`src/rtl/interrupt_sequencer_pkg.sv`:
```
// Shared types and constants for the interrupt sequencer and its return-address stack.
package interrupt_sequencer_pkg;
    localparam int PC_WIDTH_DEF       = 8;
    localparam int STACK_ADDR_LEN_DEF = 2;

    // clrPend is an active-low clear; this is its idle level.
    localparam logic CLR_PEND_INACTIVE = 1'b1;

    typedef enum logic [2:0] {
        ST_IDLE   = 3'd0,
        ST_ARM    = 3'd1,
        ST_SAVE   = 3'd2,
        ST_VECTOR = 3'd3,
        ST_RETURN = 3'd4
    } state_t;
endpackage

```
`src/rtl/interrupt_sequencer_if.sv`:
```
// Bundle between the sequencer, the interrupt system and the fetch/decode stage.
interface interrupt_sequencer_if #(
    parameter int pcWidth      = 8,
    parameter int stackAddrLen = 2
);
    logic                    intPending;
    logic [pcWidth-1:0]      isrAddr;
    logic [pcWidth-1:0]      pcCur;
    logic                    instrDone;
    logic                    retiInstr;
    logic                    eiInstr;
    logic                    diInstr;
    logic                    pcLoad;
    logic [pcWidth-1:0]      pcNext;
    logic                    stall;
    logic                    ldIntReg;
    logic                    clrPend;
    logic                    intDisable;
    logic [stackAddrLen:0]   nestDepth;
    logic                    retiErr;

    // master = the sequencer itself, slave = the surrounding core and interrupt system
    modport master (
        input  intPending, isrAddr, pcCur, instrDone, retiInstr, eiInstr, diInstr,
        output pcLoad, pcNext, stall, ldIntReg, clrPend, intDisable, nestDepth, retiErr
    );
    modport slave (
        output intPending, isrAddr, pcCur, instrDone, retiInstr, eiInstr, diInstr,
        input  pcLoad, pcNext, stall, ldIntReg, clrPend, intDisable, nestDepth, retiErr
    );
endinterface

```
`src/rtl/interrupt_sequencer_ret_addr_stack.sv`:
```
// LIFO of return addresses; depth MSB doubles as the full flag since depth never exceeds 2**stackAddrLen.
module ret_addr_stack #(
    parameter int pcWidth      = 8,
    parameter int stackAddrLen = 2
) (
    input  logic                  clk,
    input  logic                  clr,
    input  logic                  i_push,
    input  logic                  i_pop,
    input  logic [pcWidth-1:0]    i_data,
    output logic [pcWidth-1:0]    o_top,
    output logic                  o_full,
    output logic                  o_empty,
    output logic [stackAddrLen:0] o_depth
);
    localparam int DEPTH = 2**stackAddrLen;
    localparam logic [stackAddrLen:0]   DEPTH_ONE = (stackAddrLen+1)'(1);
    localparam logic [stackAddrLen-1:0] IDX_ONE   = stackAddrLen'(1);

    logic [pcWidth-1:0]      r_mem [DEPTH];
    logic [stackAddrLen:0]   r_depth;
    logic [stackAddrLen-1:0] w_wrIdx;
    logic [stackAddrLen-1:0] w_topIdx;

    assign w_wrIdx  = r_depth[stackAddrLen-1:0];
    assign w_topIdx = w_wrIdx - IDX_ONE;
    assign o_full   = r_depth[stackAddrLen];
    assign o_empty  = (r_depth == '0);
    assign o_depth  = r_depth;
    assign o_top    = o_empty ? '0 : r_mem[w_topIdx];

    always_ff @(posedge clk or negedge clr) begin
        if (!clr) begin
            r_depth <= '0;
            for (int i = 0; i < DEPTH; i++) r_mem[i] <= '0;
        end else if (i_push && !o_full) begin
            r_mem[w_wrIdx] <= i_data;
            r_depth        <= r_depth + DEPTH_ONE;
        end else if (i_pop && !o_empty) begin
            r_depth <= r_depth - DEPTH_ONE;
        end
    end
endmodule

```
`src/rtl/interrupt_sequencer.sv`:
```
// Interrupt entry/return sequencer: waits for an instruction boundary, saves the return PC,
// vectors to the ISR and handles EI/DI/RETI with a global enable and bounded nesting.
module interrupt_sequencer
    import interrupt_sequencer_pkg::*;
#(
    parameter int pcWidth      = PC_WIDTH_DEF,
    parameter int stackAddrLen = STACK_ADDR_LEN_DEF
) (
    input  logic                  clk,
    input  logic                  clr,
    interrupt_sequencer_if.master bus
);
    state_t                r_state;
    state_t                w_next;
    logic                  r_gie;
    logic                  r_retiErr;
    logic                  w_full;
    logic                  w_empty;
    logic [pcWidth-1:0]    w_top;
    logic [stackAddrLen:0] w_depth;
    logic                  w_reti;
    logic                  w_ei;
    logic                  w_di;
    logic                  w_ctrlWin;

    assign w_reti    = bus.instrDone & bus.retiInstr;
    assign w_ei      = bus.instrDone & bus.eiInstr;
    assign w_di      = bus.instrDone & bus.diInstr;
    // EI/DI/RETI retire only while the sequencer is not itself driving the PC
    assign w_ctrlWin = (r_state == ST_IDLE) || (r_state == ST_ARM);

    ret_addr_stack #(
        .pcWidth      (pcWidth),
        .stackAddrLen (stackAddrLen)
    ) u_stack (
        .clk     (clk),
        .clr     (clr),
        .i_push  (r_state == ST_SAVE),
        .i_pop   (r_state == ST_RETURN),
        .i_data  (bus.pcCur),
        .o_top   (w_top),
        .o_full  (w_full),
        .o_empty (w_empty),
        .o_depth (w_depth)
    );

    always_ff @(posedge clk or negedge clr) begin
        if (!clr) r_state <= ST_IDLE;
        else      r_state <= w_next;
    end

    always_comb begin
        w_next = r_state;
        case (r_state)
            ST_IDLE: begin
                if (w_reti && !w_empty)
                    w_next = ST_RETURN;
                else if (bus.intPending && r_gie && !w_full && !w_di)
                    w_next = ST_ARM;
            end
            ST_ARM: begin
                if (bus.instrDone)
                    w_next = (w_reti && !w_empty) ? ST_RETURN : ST_SAVE;
            end
            ST_SAVE:   w_next = ST_VECTOR;
            ST_VECTOR: w_next = ST_IDLE;
            ST_RETURN: w_next = ST_IDLE;
            default:   w_next = ST_IDLE;
        endcase
    end

    always_ff @(posedge clk or negedge clr) begin
        if (!clr) begin
            r_gie     <= 1'b0;
            r_retiErr <= 1'b0;
        end else begin
            r_retiErr <= w_ctrlWin && w_reti && w_empty;
            case (r_state)
                ST_VECTOR: r_gie <= 1'b0;
                ST_RETURN: r_gie <= 1'b1;
                ST_IDLE, ST_ARM: begin
                    if (w_di)      r_gie <= 1'b0;
                    else if (w_ei) r_gie <= 1'b1;
                end
                default: r_gie <= r_gie;
            endcase
        end
    end

    always_comb begin
        bus.stall    = 1'b0;
        bus.pcLoad   = 1'b0;
        bus.pcNext   = '0;
        bus.ldIntReg = 1'b0;
        bus.clrPend  = CLR_PEND_INACTIVE;
        case (r_state)
            ST_IDLE: bus.ldIntReg = 1'b1;
            ST_SAVE: bus.stall    = 1'b1;
            ST_VECTOR: begin
                bus.stall   = 1'b1;
                bus.pcLoad  = 1'b1;
                bus.pcNext  = bus.isrAddr;
                bus.clrPend = ~CLR_PEND_INACTIVE;
            end
            ST_RETURN: begin
                bus.stall  = 1'b1;
                bus.pcLoad = 1'b1;
                bus.pcNext = w_top;
            end
            default: ;
        endcase
    end

    assign bus.intDisable = ~r_gie | w_full | (r_state != ST_IDLE);
    assign bus.nestDepth  = w_depth;
    assign bus.retiErr    = r_retiErr;
endmodule

```
`src/flat_wrapper.sv`:
```
// flat-port wrapper written by rule: the top's interface ports become plain ports
module interrupt_sequencer_flat import interrupt_sequencer_pkg::*;
#(
    parameter int pcWidth      = PC_WIDTH_DEF,
    parameter int stackAddrLen = STACK_ADDR_LEN_DEF
)
  (clk, clr, bus_intPending, bus_isrAddr, bus_pcCur, bus_instrDone, bus_retiInstr, bus_eiInstr, bus_diInstr, bus_pcLoad, bus_pcNext, bus_stall, bus_ldIntReg, bus_clrPend, bus_intDisable, bus_nestDepth, bus_retiErr);
  interrupt_sequencer_if #(.pcWidth(pcWidth), .stackAddrLen(stackAddrLen)) bus_i ();
  input  logic clk;
  input  logic clr;
  input wire logic [$bits(bus_i.intPending)-1:0] bus_intPending;
  input wire logic [$bits(bus_i.isrAddr)-1:0] bus_isrAddr;
  input wire logic [$bits(bus_i.pcCur)-1:0] bus_pcCur;
  input wire logic [$bits(bus_i.instrDone)-1:0] bus_instrDone;
  input wire logic [$bits(bus_i.retiInstr)-1:0] bus_retiInstr;
  input wire logic [$bits(bus_i.eiInstr)-1:0] bus_eiInstr;
  input wire logic [$bits(bus_i.diInstr)-1:0] bus_diInstr;
  output wire logic [$bits(bus_i.pcLoad)-1:0] bus_pcLoad;
  output wire logic [$bits(bus_i.pcNext)-1:0] bus_pcNext;
  output wire logic [$bits(bus_i.stall)-1:0] bus_stall;
  output wire logic [$bits(bus_i.ldIntReg)-1:0] bus_ldIntReg;
  output wire logic [$bits(bus_i.clrPend)-1:0] bus_clrPend;
  output wire logic [$bits(bus_i.intDisable)-1:0] bus_intDisable;
  output wire logic [$bits(bus_i.nestDepth)-1:0] bus_nestDepth;
  output wire logic [$bits(bus_i.retiErr)-1:0] bus_retiErr;
  assign bus_i.intPending = bus_intPending;
  assign bus_i.isrAddr = bus_isrAddr;
  assign bus_i.pcCur = bus_pcCur;
  assign bus_i.instrDone = bus_instrDone;
  assign bus_i.retiInstr = bus_retiInstr;
  assign bus_i.eiInstr = bus_eiInstr;
  assign bus_i.diInstr = bus_diInstr;
  assign bus_pcLoad = bus_i.pcLoad;
  assign bus_pcNext = bus_i.pcNext;
  assign bus_stall = bus_i.stall;
  assign bus_ldIntReg = bus_i.ldIntReg;
  assign bus_clrPend = bus_i.clrPend;
  assign bus_intDisable = bus_i.intDisable;
  assign bus_nestDepth = bus_i.nestDepth;
  assign bus_retiErr = bus_i.retiErr;
  interrupt_sequencer #(.pcWidth(pcWidth), .stackAddrLen(stackAddrLen)) u_core (.clk(clk), .clr(clr), .bus(bus_i));
endmodule
```
`config.mk`:
```
export PLATFORM = asap7
export DESIGN_NAME = interrupt_sequencer_flat
export DESIGN_NICKNAME = d
export VERILOG_FILES = /design/src/rtl/interrupt_sequencer_pkg.sv /design/src/rtl/interrupt_sequencer_if.sv /design/src/rtl/interrupt_sequencer_ret_addr_stack.sv /design/src/rtl/interrupt_sequencer.sv /design/src/flat_wrapper.sv
export SDC_FILE = /design/constraint.sdc
export NUM_CORES = 1
export LEC_CHECK = 0
export ABC_AREA = 0
export BUFFER_PORTS_ARGS = -buffer_cell BUFx4_ASAP7_75t_R
export CORE_MARGIN = 1.5
export CORE_UTILIZATION = 50
export CORNER = TC
export CTS_CLUSTER_DIAMETER = 50
export DETAILED_ROUTE_END_ITERATION = 8
export PLACE_DENSITY = 0.85
export SLEW_MARGIN = 20
export SYNTH_ARGS = -nofsm -noshare
export SYNTH_HDL_FRONTEND = slang
export SYNTH_SLANG_ARGS = --single-unit
```
`constraint.sdc`:
```
# times in ps, capacitances in fF
create_clock -name clk -period 260 [get_ports clk]
set_input_delay 52 -clock clk [delete_from_list [all_inputs] [get_ports clk]]
set_output_delay 52 -clock clk [all_outputs]
set_load 3 [all_outputs]
```
==> summary.md, run 1 <==
| Metric | Value |
|---|---|
| Grt ovf | `0` |
| RSZ-0062 raised after global routing | `yes` |
| Global-route wire length before repair | `1440 µm` |
| Worst-Margin Slew | `105 ps` |
| Worst path slowest cell | `DFFASRHQNx1` |
| Pins over their slew limit | `0` |
| Core area | `66.9 µm²` |
| Height of the die | `11.3 µm` |
| Multi-input gate area in the final layout | `17.0 µm²` |
| Setup Viol. Count Final | `43` |
| CTS tree | `built` |
| Vias in the first global route | `2746` |
| Hold/Removal Path Class | `input port to async pin` |
| Die width | `11.3 µm` |
| H-tree depth | `2` |
| DRC viols | `0` |
| Final hold vios | `0` |
| Largest net degree at the start of global routing | `41` |
| All-Layer GR Usage | `0.0903` |
| Site Rows | `30` |
| Cells along the critical path | `BUFx3 > BUFx4f > NAND2x1 > OA211x2 > OA21x2 > AO21x1 > BUFx6f` |
| Final period util | `1.33` |
| Die area | `127 µm²` |
| ANT nets after route | `0` |
| Syn avg cell area | `0.135 µm²` |
| CTS root buf | `BUFx2` |
| CP top delay family | `compound AO/OA/AOI/OAI gates` |
| Clock Skews | `4.96 ps` |
| CTS Hold Buffers Added | `0` |
| Cells after synthesis | `253` |
| Post-layout min period | `347 ps` |
| Data required time of the worst path | `208 ps` |
| WL/cell | `2.17 µm` |
| Power Total | `1130 µW` |
| Most frequent cells in the layout | `DFFASRHQNx1, TIEHIx1, BUFx6f, AO21x1` |
| Clk slew on worst S/H paths | `43 ps` |
| Peak VDD IR | `6.13 mV` |
| WP buf/inv | `3` |
| CP Data Arrival Time | `295 ps` |
| Sequential area share after synthesis | `0.443` |
| # clock sinks | `40` |
| Worst r2r src | `u_core.u_stack.o_depth[0]` |
| Max Cap Viol | `0` |
| Crit path kind | `flop to primary output` |
| Synth unique cells | `24` |
| Finished Core Util | `0.737` |
| Pleak | `0.0460 µW` |
| Synth Register Bits | `40` |
| Worst setup EP type | `primary output` |
| Hpwl dp | `512 µm` |
| # fillers | `285` |
| Netlist Area Pre-Place | `34.2 µm²` |
| TritonCTS Buffers | `5` |
| Area Growth Syn to Fin | `44.1%` |
| Fmax | `2880 MHz` |
| Outcome | `finished with violations` |
| Worst setup margin | `-86.9 ps` |
| Startpoint Class | `flop` |
| Register Area | `15.2 µm²` |
| DR vias/cell | `6.86` |
| Drt first pass iters | `4` |
| Port bufs | `39` |
| Nets | `401` |
| Longest Clk Path Bufs | `2` |
| Worst reg-to-reg setup slack | `-33 ps` |
| Antenna Diode Count | `0` |
| Drt initial violations | `82` |
| RR Endpoint | `u_core.u_stack.r_mem[3]` |
| I/O pins | `40` |
| Critical path peak fanout | `5` |
| Pwr dens | `22900 nW/µm²` |
| Setup tns final | `-1342 ps` |
| Slew Limit Headroom | `0.673` |
| Initial Util | `0.512` |
| Share of layout cells above drive strength 1 | `0.459` |
| Post-Route WL | `953 µm` |
| Worst-Skew Late Latency | `55 ps` |
| Failing checks | `setup timing` |
| Synth warn | `1` |
| Vias | `3013` |
| R2R cell count | `7` |
| Largest stage delay on the critical path | `66 ps` |
| GPL Wtd Cong | `0.532` |
[metrics by stage]
step	cells	setup WS (ps)	area [µm²]	hold slack [ps]
floorplan	292	0.180	36.2	30.8
global placement	398	-21.6	42.4	69.4
detailed placement	398	-26.9	42.4	69.7
CTS	432	-83.8	48.7	6.03
global route	439	-94.8	49.4	3.52
finish	439	-86.9	49.4	1.89
[repair_timing]
item                                    4_1_cts  5_1_grt
resized for setup                            85        7
setup buffers                                22       10
endpoints found under the setup margin       48       53
cloned                                        6        1
pin swaps                                    11        7
[power breakdown]
| part | switching (µW) | internal (µW) | total (µW) |
|---|---|---|---|
| clock network | 65.8 | 36.5 | 102 |
| registers | 56.0 | 270 | 326 |
| logic | 310 | 389 | 700 |
| total | 432 | 696 | 1130 |
[layer usage]
metal,track usage,wire (µm)
M2,0.199,290
M3,0.186,490
M4,0.0267,139
M5,0.0266,32
M6,0,0
M7,0,0
[sequential cells by signal, indices dropped and copies added (netlist names)]
register	flops
u_core.r_state	3
u_core.u_stack.o_depth	3
u_core.r_gie	1
u_core.u_stack.r_mem	32
u_core.bus.retiErr	1
[Yosys cell counts (all sizes together)]
cell type,count,share of area
AND5,5,0.017
OR2,1,0.0026
OA21,27,0.080
OR5,2,0.0068
BUF,20,0.060
AND4,3,0.0089
NAND2,38,0.097
OR3,3,0.0077
OAI21,2,0.0068
AO21,33,0.084
INV,29,0.038
AND2,4,0.010
NAND3,1,0.0047
TIEHI,1,0.0013
OR4,2,0.0060
OA211,20,0.068
AO22,1,0.0038
DFFASRHQN,40,0.44
AND3,21,0.054
[worst reg2reg max path, stage by stage (launching register included)]
cell	delay, ps
DFFASRHQNx1	87
BUFx6f	33
BUFx6f	20
OR2x2	22
OR5x1	51
BUFx6f	30
NAND2x1	12
OA21x2	23
[final cells by class]
| cell class | instances | share of cell area |
|---|---|---|
| clock buffers | 6 | 0.0109 |
| clock inverters | 2 | 0.00355 |
| inverters | 29 | 0.0298 |
| multi-input cells | 164 | 0.344 |
| flip-flops and latches | 40 | 0.307 |
| well taps | 60 | 0.0355 |
| tie cells | 40 | 0.0355 |
| repair buffers | 98 | 0.234 |
[cell families after synthesis]
group                  Yosys count  synth area share
AOI/OAI and AO/OA               83             0.244
DFF                             40             0.443
other                            1           0.00128
buffers and inverters           49            0.0979
and+or+nand+nor                 80             0.215
[worst max-delay path by stage]
stage | startpoint | endpoint | slack (ps) | depth (start not counted)
6_report | u_core.u_stack.o_depth[1] | bus_pcNext[4] | -87 | 7
5_1_grt | u_core.u_stack.o_depth[1] | bus_pcNext[3] | -95 | 7
4_1_cts | u_core.u_stack.o_depth[0] | bus_pcNext[5] | -84 | 6
3_5_place_dp | u_core.u_stack.o_depth[0] | bus_pcNext[5] | -27 | 5
3_3_place_gp | u_core.u_stack.o_depth[0] | bus_pcNext[5] | -22 | 5
2_1_floorplan | u_core.u_stack.o_depth[1] | bus_pcNext[0] | 0.2 | 5
(Power assumes the default switching activity.)
==> run 2, diff against run 1 <==
Settings changed: MAX_ROUTING_LAYER set to M5.
==> run 2 against run 1 <==
  * The flow still finishes with violations (setup timing)
  * Critical path depth shrank 1
  * Clock power decreased by 4%
  * Count of clock-buffer cells in the layout rose by 1
  * Cell area grew 2.7%
  * Non-clock buffer count grew 8
  * Flip-flop and latch count unchanged
  * Sequential power about the same
  * Setup slack improved by 3.4 ps
  * Total power up 5.0%
  * Clock skew rose by 0.11 ps
  * Critical endpoint is now bus_pcNext[6]
==> summary.md, run 2 (same netlist as run 1, synthesis figures left out) <==
| Metric | Value |
|---|---|
| DR vias/cell | `6.89` |
| Reg with most FFs | `u_core.u_stack.r_mem` |
| Startpoint Class | `flop` |
| Pwr dens | `23400 nW/µm²` |
| Worst path slowest cell | `DFFASRHQNx1` |
| # fillers | `285` |
| Setup Viol. Count Final | `52` |
| CP Data Arrival Time | `291 ps` |
| Worst setup EP type | `primary output` |
| Antenna Diode Count | `0` |
| Clock Skews | `5.08 ps` |
| Vias | `3073` |
| Height of the die | `11.3 µm` |
| Gate power share | `0.641` |
| Die area | `127 µm²` |
| WL M4 | `132 µm` |
| Pins over their slew limit | `0` |
| Failing checks | `setup timing` |
| CP top delay family | `flip-flops` |
| CTS tree | `built` |
| Slew Limit Headroom | `0.693` |
| CTS root buf | `BUFx2` |
| Max Cap Viol | `0` |
| Global-route wire length before repair | `1430 µm` |
| Port bufs | `39` |
| Psw | `439 µW` |
| Nets | `409` |
| Die width | `11.3 µm` |
| Finished Core Util | `0.758` |
| Sequential Power Share | `0.276` |
| Longest Clk Path Bufs | `2` |
| DRC viols | `0` |
| H-tree depth | `2` |
| Wire length on M3 | `493 µm` |
| Area Growth Syn to Fin | `48.1%` |
| Setup tns final | `-1607 ps` |
| Sw Share | `0.371` |
| Largest register FFs | `32` |
| CTS Hold Buffers Added | `0` |
| Drt first pass iters | `3` |
| Multi-input gate area in the final layout | `17.0 µm²` |
| Drt initial violations | `112` |
| Largest net degree at the start of global routing | `41` |
| Peak VDD IR | `6.30 mV` |
| M2 Routed Length | `302 µm` |
| WP buf/inv | `2` |
| # clock sinks | `40` |
| Post-layout min period | `343 ps` |
| Share of layout cells above drive strength 1 | `0.482` |
| RSZ-0062 raised after global routing | `yes` |
| Top sig layer | `M5` |
| Worst-Skew Late Latency | `53 ps` |
| WL/cell | `2.14 µm` |
| I/O pins | `40` |
| Hold/Removal Path Class | `input port to async pin` |
| Data required time of the worst path | `208 ps` |
| Fmax | `2910 MHz` |
| Vias in the first global route | `2818` |
| Clock share of power | `0.083` |
| All-Layer GR Usage | `0.116` |
| Post-Route WL | `956 µm` |
| Worst setup margin | `-83.5 ps` |
| ANT nets after route | `0` |
| Crit-path most repeated cell | `BUFx6f` |
| Core area | `66.9 µm²` |
| Final hold vios | `0` |
| Clk slew on worst S/H paths | `36 ps` |
| Most common cell after layout, fill and taps aside | `BUFx6f` |
| Int Pwr | `745 µW` |
| Final period util | `1.32` |
| Pleak | `0.0490 µW` |
| Grt ovf | `0` |
| TritonCTS Buffers | `5` |
| Most frequent cells in the layout | `BUFx6f, DFFASRHQNx1, TIEHIx1, AO21x1, BUFx3` |
| Outcome | `finished with violations` |
| Largest stage delay on the critical path | `83 ps` |
| GPL Wtd Cong | `0.577` |
| Critical path peak fanout | `8` |
| Site Rows | `30` |
| Register Area | `15.2 µm²` |
| Crit path kind | `flop to primary output` |
| Worst-Margin Slew | `98.2 ps` |
| Cells along the critical path | `NAND3x2 > AND4x1 > BUFx6f > OA21x2 > AO21x1 > BUFx6f` |
| Hpwl dp | `515 µm` |
| Initial Util | `0.512` |
[run 2: changes by cell type in the layout (fill, tap and decap cells not counted), sizes merged]
cell	previous run	this run
INV	31	30
AND5	6	5
BUF	104	113
[run 2: routing by layer]
layer,vias up,global-route usage
M4,32,0.0173
M5,0,0.0232
M1,1092,-
M3,306,0.191
M6,0,-
M7,-,-
M2,1643,0.197
[run 2: power groups by stage]
stage | registers [µW] | logic [µW] | clock network, µW
2_1_floorplan | 319 | 410 | 0
3_3_place_gp | 324 | 510 | 0
3_5_place_dp | 326 | 515 | 0
4_1_cts | 319 | 683 | 97.2
5_1_grt | 330 | 783 | 101
6_report | 327 | 759 | 98.1
[run 2: area by class of cell]
type | instances | area share
Clock buffer | 7 | 0.0127
Inverter | 29 | 0.0290
Multi-Input combinational cell | 163 | 0.336
Sequential cell | 40 | 0.299
Tap cell | 60 | 0.0345
Tie cell | 40 | 0.0345
Timing Repair Buffer | 106 | 0.252
Timing Repair inverter | 1 | 0.00201
[run 2: path summary, 6_finish.rpt]
kind / cells past startpoint / endpoint / start / slack [ps]
setup / recovery: 6 / bus_pcNext[6] / u_core.u_stack.o_depth[2] / -83
hold / removal: 1 / u_core.u_stack.r_mem[24] / clr / 8
setup reg to reg: 10 / u_core.u_stack.r_mem[30] / u_core.u_stack.o_depth[1] / -40
hold reg to reg: 2 / u_core.u_stack.r_mem[17] / u_core.u_stack.r_mem[17] / 68
max in group asynchronous: 1 / u_core.r_gie / clr / 220
min in group clk: 2 / u_core.bus.retiErr / bus_retiInstr / 24
[run 2: repair_timing]
item | 4_1_cts | 5_1_grt
pin swaps | 10 | 13
cloned | 7 | 0
gates resized for setup | 78 | 27
endpoints found under the setup margin | 48 | 51
setup buffers | 25 | 14
[run 2: per-stage QoR]
stage	hold WS, ps	power [µW]	std cells	worst slack [ps]	area [µm²]
5_1_grt	9.72	1210	446	-87.4	50.7
3_5_place_dp	69.5	841	398	-29.6	42.4
3_3_place_gp	69.4	834	398	-21.7	42.4
4_1_cts	9.35	1100	436	-73.9	48.8
2_1_floorplan	30.8	729	292	0.180	36.2
6_report	7.81	1180	446	-83.5	50.7
==> run 3, diff against run 2 <==
Settings changed: REMOVE_ABC_BUFFERS set to 1, TNS_END_PERCENT set to 30.
==> run 3 against run 2 <==
  * The run still ends with setup timing unresolved
  * First-iteration DRC count decreased by 16%
  * Via count fell by 6.9%
  * Combinational power fell by 14%
  * Utilization is 5.8 points lower
  * Cell count decreased by 6.1%
  * Global-route usage decreased by 0.77 points
  * Flip-flop and latch count is the same
  * Worst hold slack lost 1.7 ps
  * Largest power group unchanged
==> summary.md, run 3 (same netlist as run 1, synthesis figures left out) <==
| Metric | Value |
|---|---|
| Reg with most FFs | `u_core.u_stack.r_mem` |
| Grt ovf | `0` |
| RR Endpoint | `u_core.u_stack.r_mem[17]` |
| R2R cell count | `9` |
| Sequential Power Share | `0.305` |
| Gate power share | `0.615` |
| Largest net degree at the start of global routing | `41` |
| Int Pwr | `653 µW` |
| Wire length on M3 | `417 µm` |
| Crit path kind | `flop to primary output` |
| # fillers | `335` |
| Sw Share | `0.384` |
| WL M4 | `128 µm` |
| Hold/Removal Path Class | `input port to async pin` |
| Clock share of power | `0.079` |
| H-tree depth | `2` |
| CTS root buf | `BUFx2` |
| WP buf/inv | `3` |
| Site Rows | `30` |
| Antenna Diode Count | `0` |
| Vias in the first global route | `2688` |
| I/O pins | `40` |
| Power Total | `1060 µW` |
| GPL Wtd Cong | `0.577` |
| Worst r2r src | `u_core.u_stack.o_depth[0]` |
| CTS Hold Buffers Added | `0` |
| RSZ-0062 raised after global routing | `yes` |
| CP top delay family | `flip-flops` |
| WL/cell | `2.03 µm` |
| All-Layer GR Usage | `0.108` |
| Psw | `406 µW` |
| Longest Clk Path Bufs | `2` |
| Layout Cells excl Fill | `419` |
| Area Growth Syn to Fin | `36.8%` |
| Port bufs | `39` |
| Setup Viol. Count Final | `40` |
| Die area | `127 µm²` |
| Post-Route WL | `852 µm` |
| Pleak | `0.0419 µW` |
| ANT nets after route | `0` |
| DRC viols | `0` |
| Startpoint Class | `flop` |
| Largest stage delay on the critical path | `85 ps` |
| Nets | `382` |
| DR vias/cell | `6.83` |
| Max Cap Viol | `0` |
| Core area | `66.9 µm²` |
| Worst path slowest cell | `DFFASRHQNx1` |
| CP Data Arrival Time | `293 ps` |
| Clock Skews | `5.54 ps` |
| Placed Cells | `396` |
| Most frequent cells in the layout | `DFFASRHQNx1, TIEHIx1, NAND2x1, BUFx6f, AO21x1` |
| Worst-Skew Late Latency | `55 ps` |
| TritonCTS Buffers | `5` |
| CTS tree | `built` |
| Pwr dens | `22600 nW/µm²` |
| Pins over their slew limit | `0` |
| Failing checks | `setup timing` |
| Vias | `2860` |
| Worst-Margin Slew | `99.7 ps` |
| Peak VDD IR | `5.34 mV` |
| Worst setup EP type | `primary output` |
| Share of layout cells above drive strength 1 | `0.412` |
| Drt initial violations | `94` |
| Clk slew on worst S/H paths | `37 ps` |
| Data required time of the worst path | `208 ps` |
| Slew Limit Headroom | `0.688` |
| Post-layout min period | `345 ps` |
| Die width | `11.3 µm` |
| Initial Util | `0.512` |
| Critical path peak fanout | `5` |
| Largest register FFs | `32` |
| Worst setup margin | `-84.7 ps` |
| Hpwl dp | `516 µm` |
| Drt first pass iters | `4` |
| M2 Routed Length | `276 µm` |
| Cells along the critical path | `INVx1 > BUFx3 > OA211x2 > OA21x2 > AO21x1 > BUFx6f` |
| Global-route wire length before repair | `1320 µm` |
| Outcome | `finished with violations` |
| Fmax | `2900 MHz` |
| Final period util | `1.33` |
| Final hold vios | `0` |
| # clock sinks | `40` |
| Height of the die | `11.3 µm` |
| Worst reg-to-reg setup slack | `-47 ps` |
run 3: worst max path at each step:
stage | endpoint | cells after the start | startpoint | slack (ps)
after floorplan | u_core.u_stack.o_depth[0] | 4 | u_core.u_stack.o_depth[1] | -164
after global placement | bus_pcNext[7] | 6 | u_core.u_stack.o_depth[1] | -21
after detailed placement | bus_pcNext[5] | 6 | u_core.u_stack.o_depth[1] | -23
after CTS | bus_pcNext[7] | 6 | u_core.u_stack.o_depth[0] | -82
after global routing | bus_pcNext[1] | 6 | u_core.u_stack.o_depth[0] | -95
final | bus_pcNext[7] | 6 | u_core.u_stack.o_depth[0] | -85
run 3: per-layer routing:
layer,vias to the layer above,part of all wire,GRT usage
M1,1038,-,-
M2,1519,0.32,0.185
M3,274,0.49,0.170
M4,29,0.15,0.0238
M5,0,0.034,0.0242
M6,0,0,-
M7,-,0,-
run 3: repair_timing:
item | in CTS | in global routing
resized for setup | 62 | 13
pin swaps | 13 | 4
setup endpoints to repair | 39 | 48
setup buffers | 7 | 4
gates cloned | 5 | 0
run 3: worst register-to-register path, stage delays in order (launching register included):
cell and delay (ps):
DFFASRHQNx1 87, INVx1 24, BUFx3 26, BUFx3 20
BUFx6f 15, BUFx6f 16, AND5x2 38, BUFx6f 22
AND3x1 25, AO21x1 16
run 3: power groups by stage:
stage | clock, µW | combinational [µW] | sequential (µW)
after global routing | 88.3 | 674 | 328
after detailed placement | 0 | 510 | 327
after global placement | 0 | 504 | 326
final | 84.0 | 652 | 323
after CTS | 83.2 | 608 | 322
after floorplan | 0 | 316 | 367
run 3: cell type report:
cell class | count | area [µm²] | area share
clock buffer | 5 | 0.365 | 0.00778
clock inverter | 2 | 0.146 | 0.00311
inverter | 29 | 1.49 | 0.0317
multi-input combinational | 163 | 16.5 | 0.353
sequential | 40 | 15.2 | 0.324
tap | 60 | 1.75 | 0.0373
tie | 40 | 1.75 | 0.0373
timing repair buffer | 80 | 9.67 | 0.206
run 3: per-stage QoR:
stage / utilization / setup TNS (ps) / cell area (µm²) / hold WS (ps) / worst slack (ps)
final: 0.700 / -1375 / 46.8 / 6.12 / -84.7
after global placement: 0.630 / -326 / 42.2 / 69.4 / -21.2
after floorplan: - / -5540 / 33.9 / 30.8 / -164
after global routing: 0.700 / -1688 / 46.8 / 5.46 / -94.7
after detailed placement: 0.630 / -382 / 42.2 / 69.4 / -23.4
after CTS: 0.685 / -1129 / 45.9 / 8.18 / -81.6
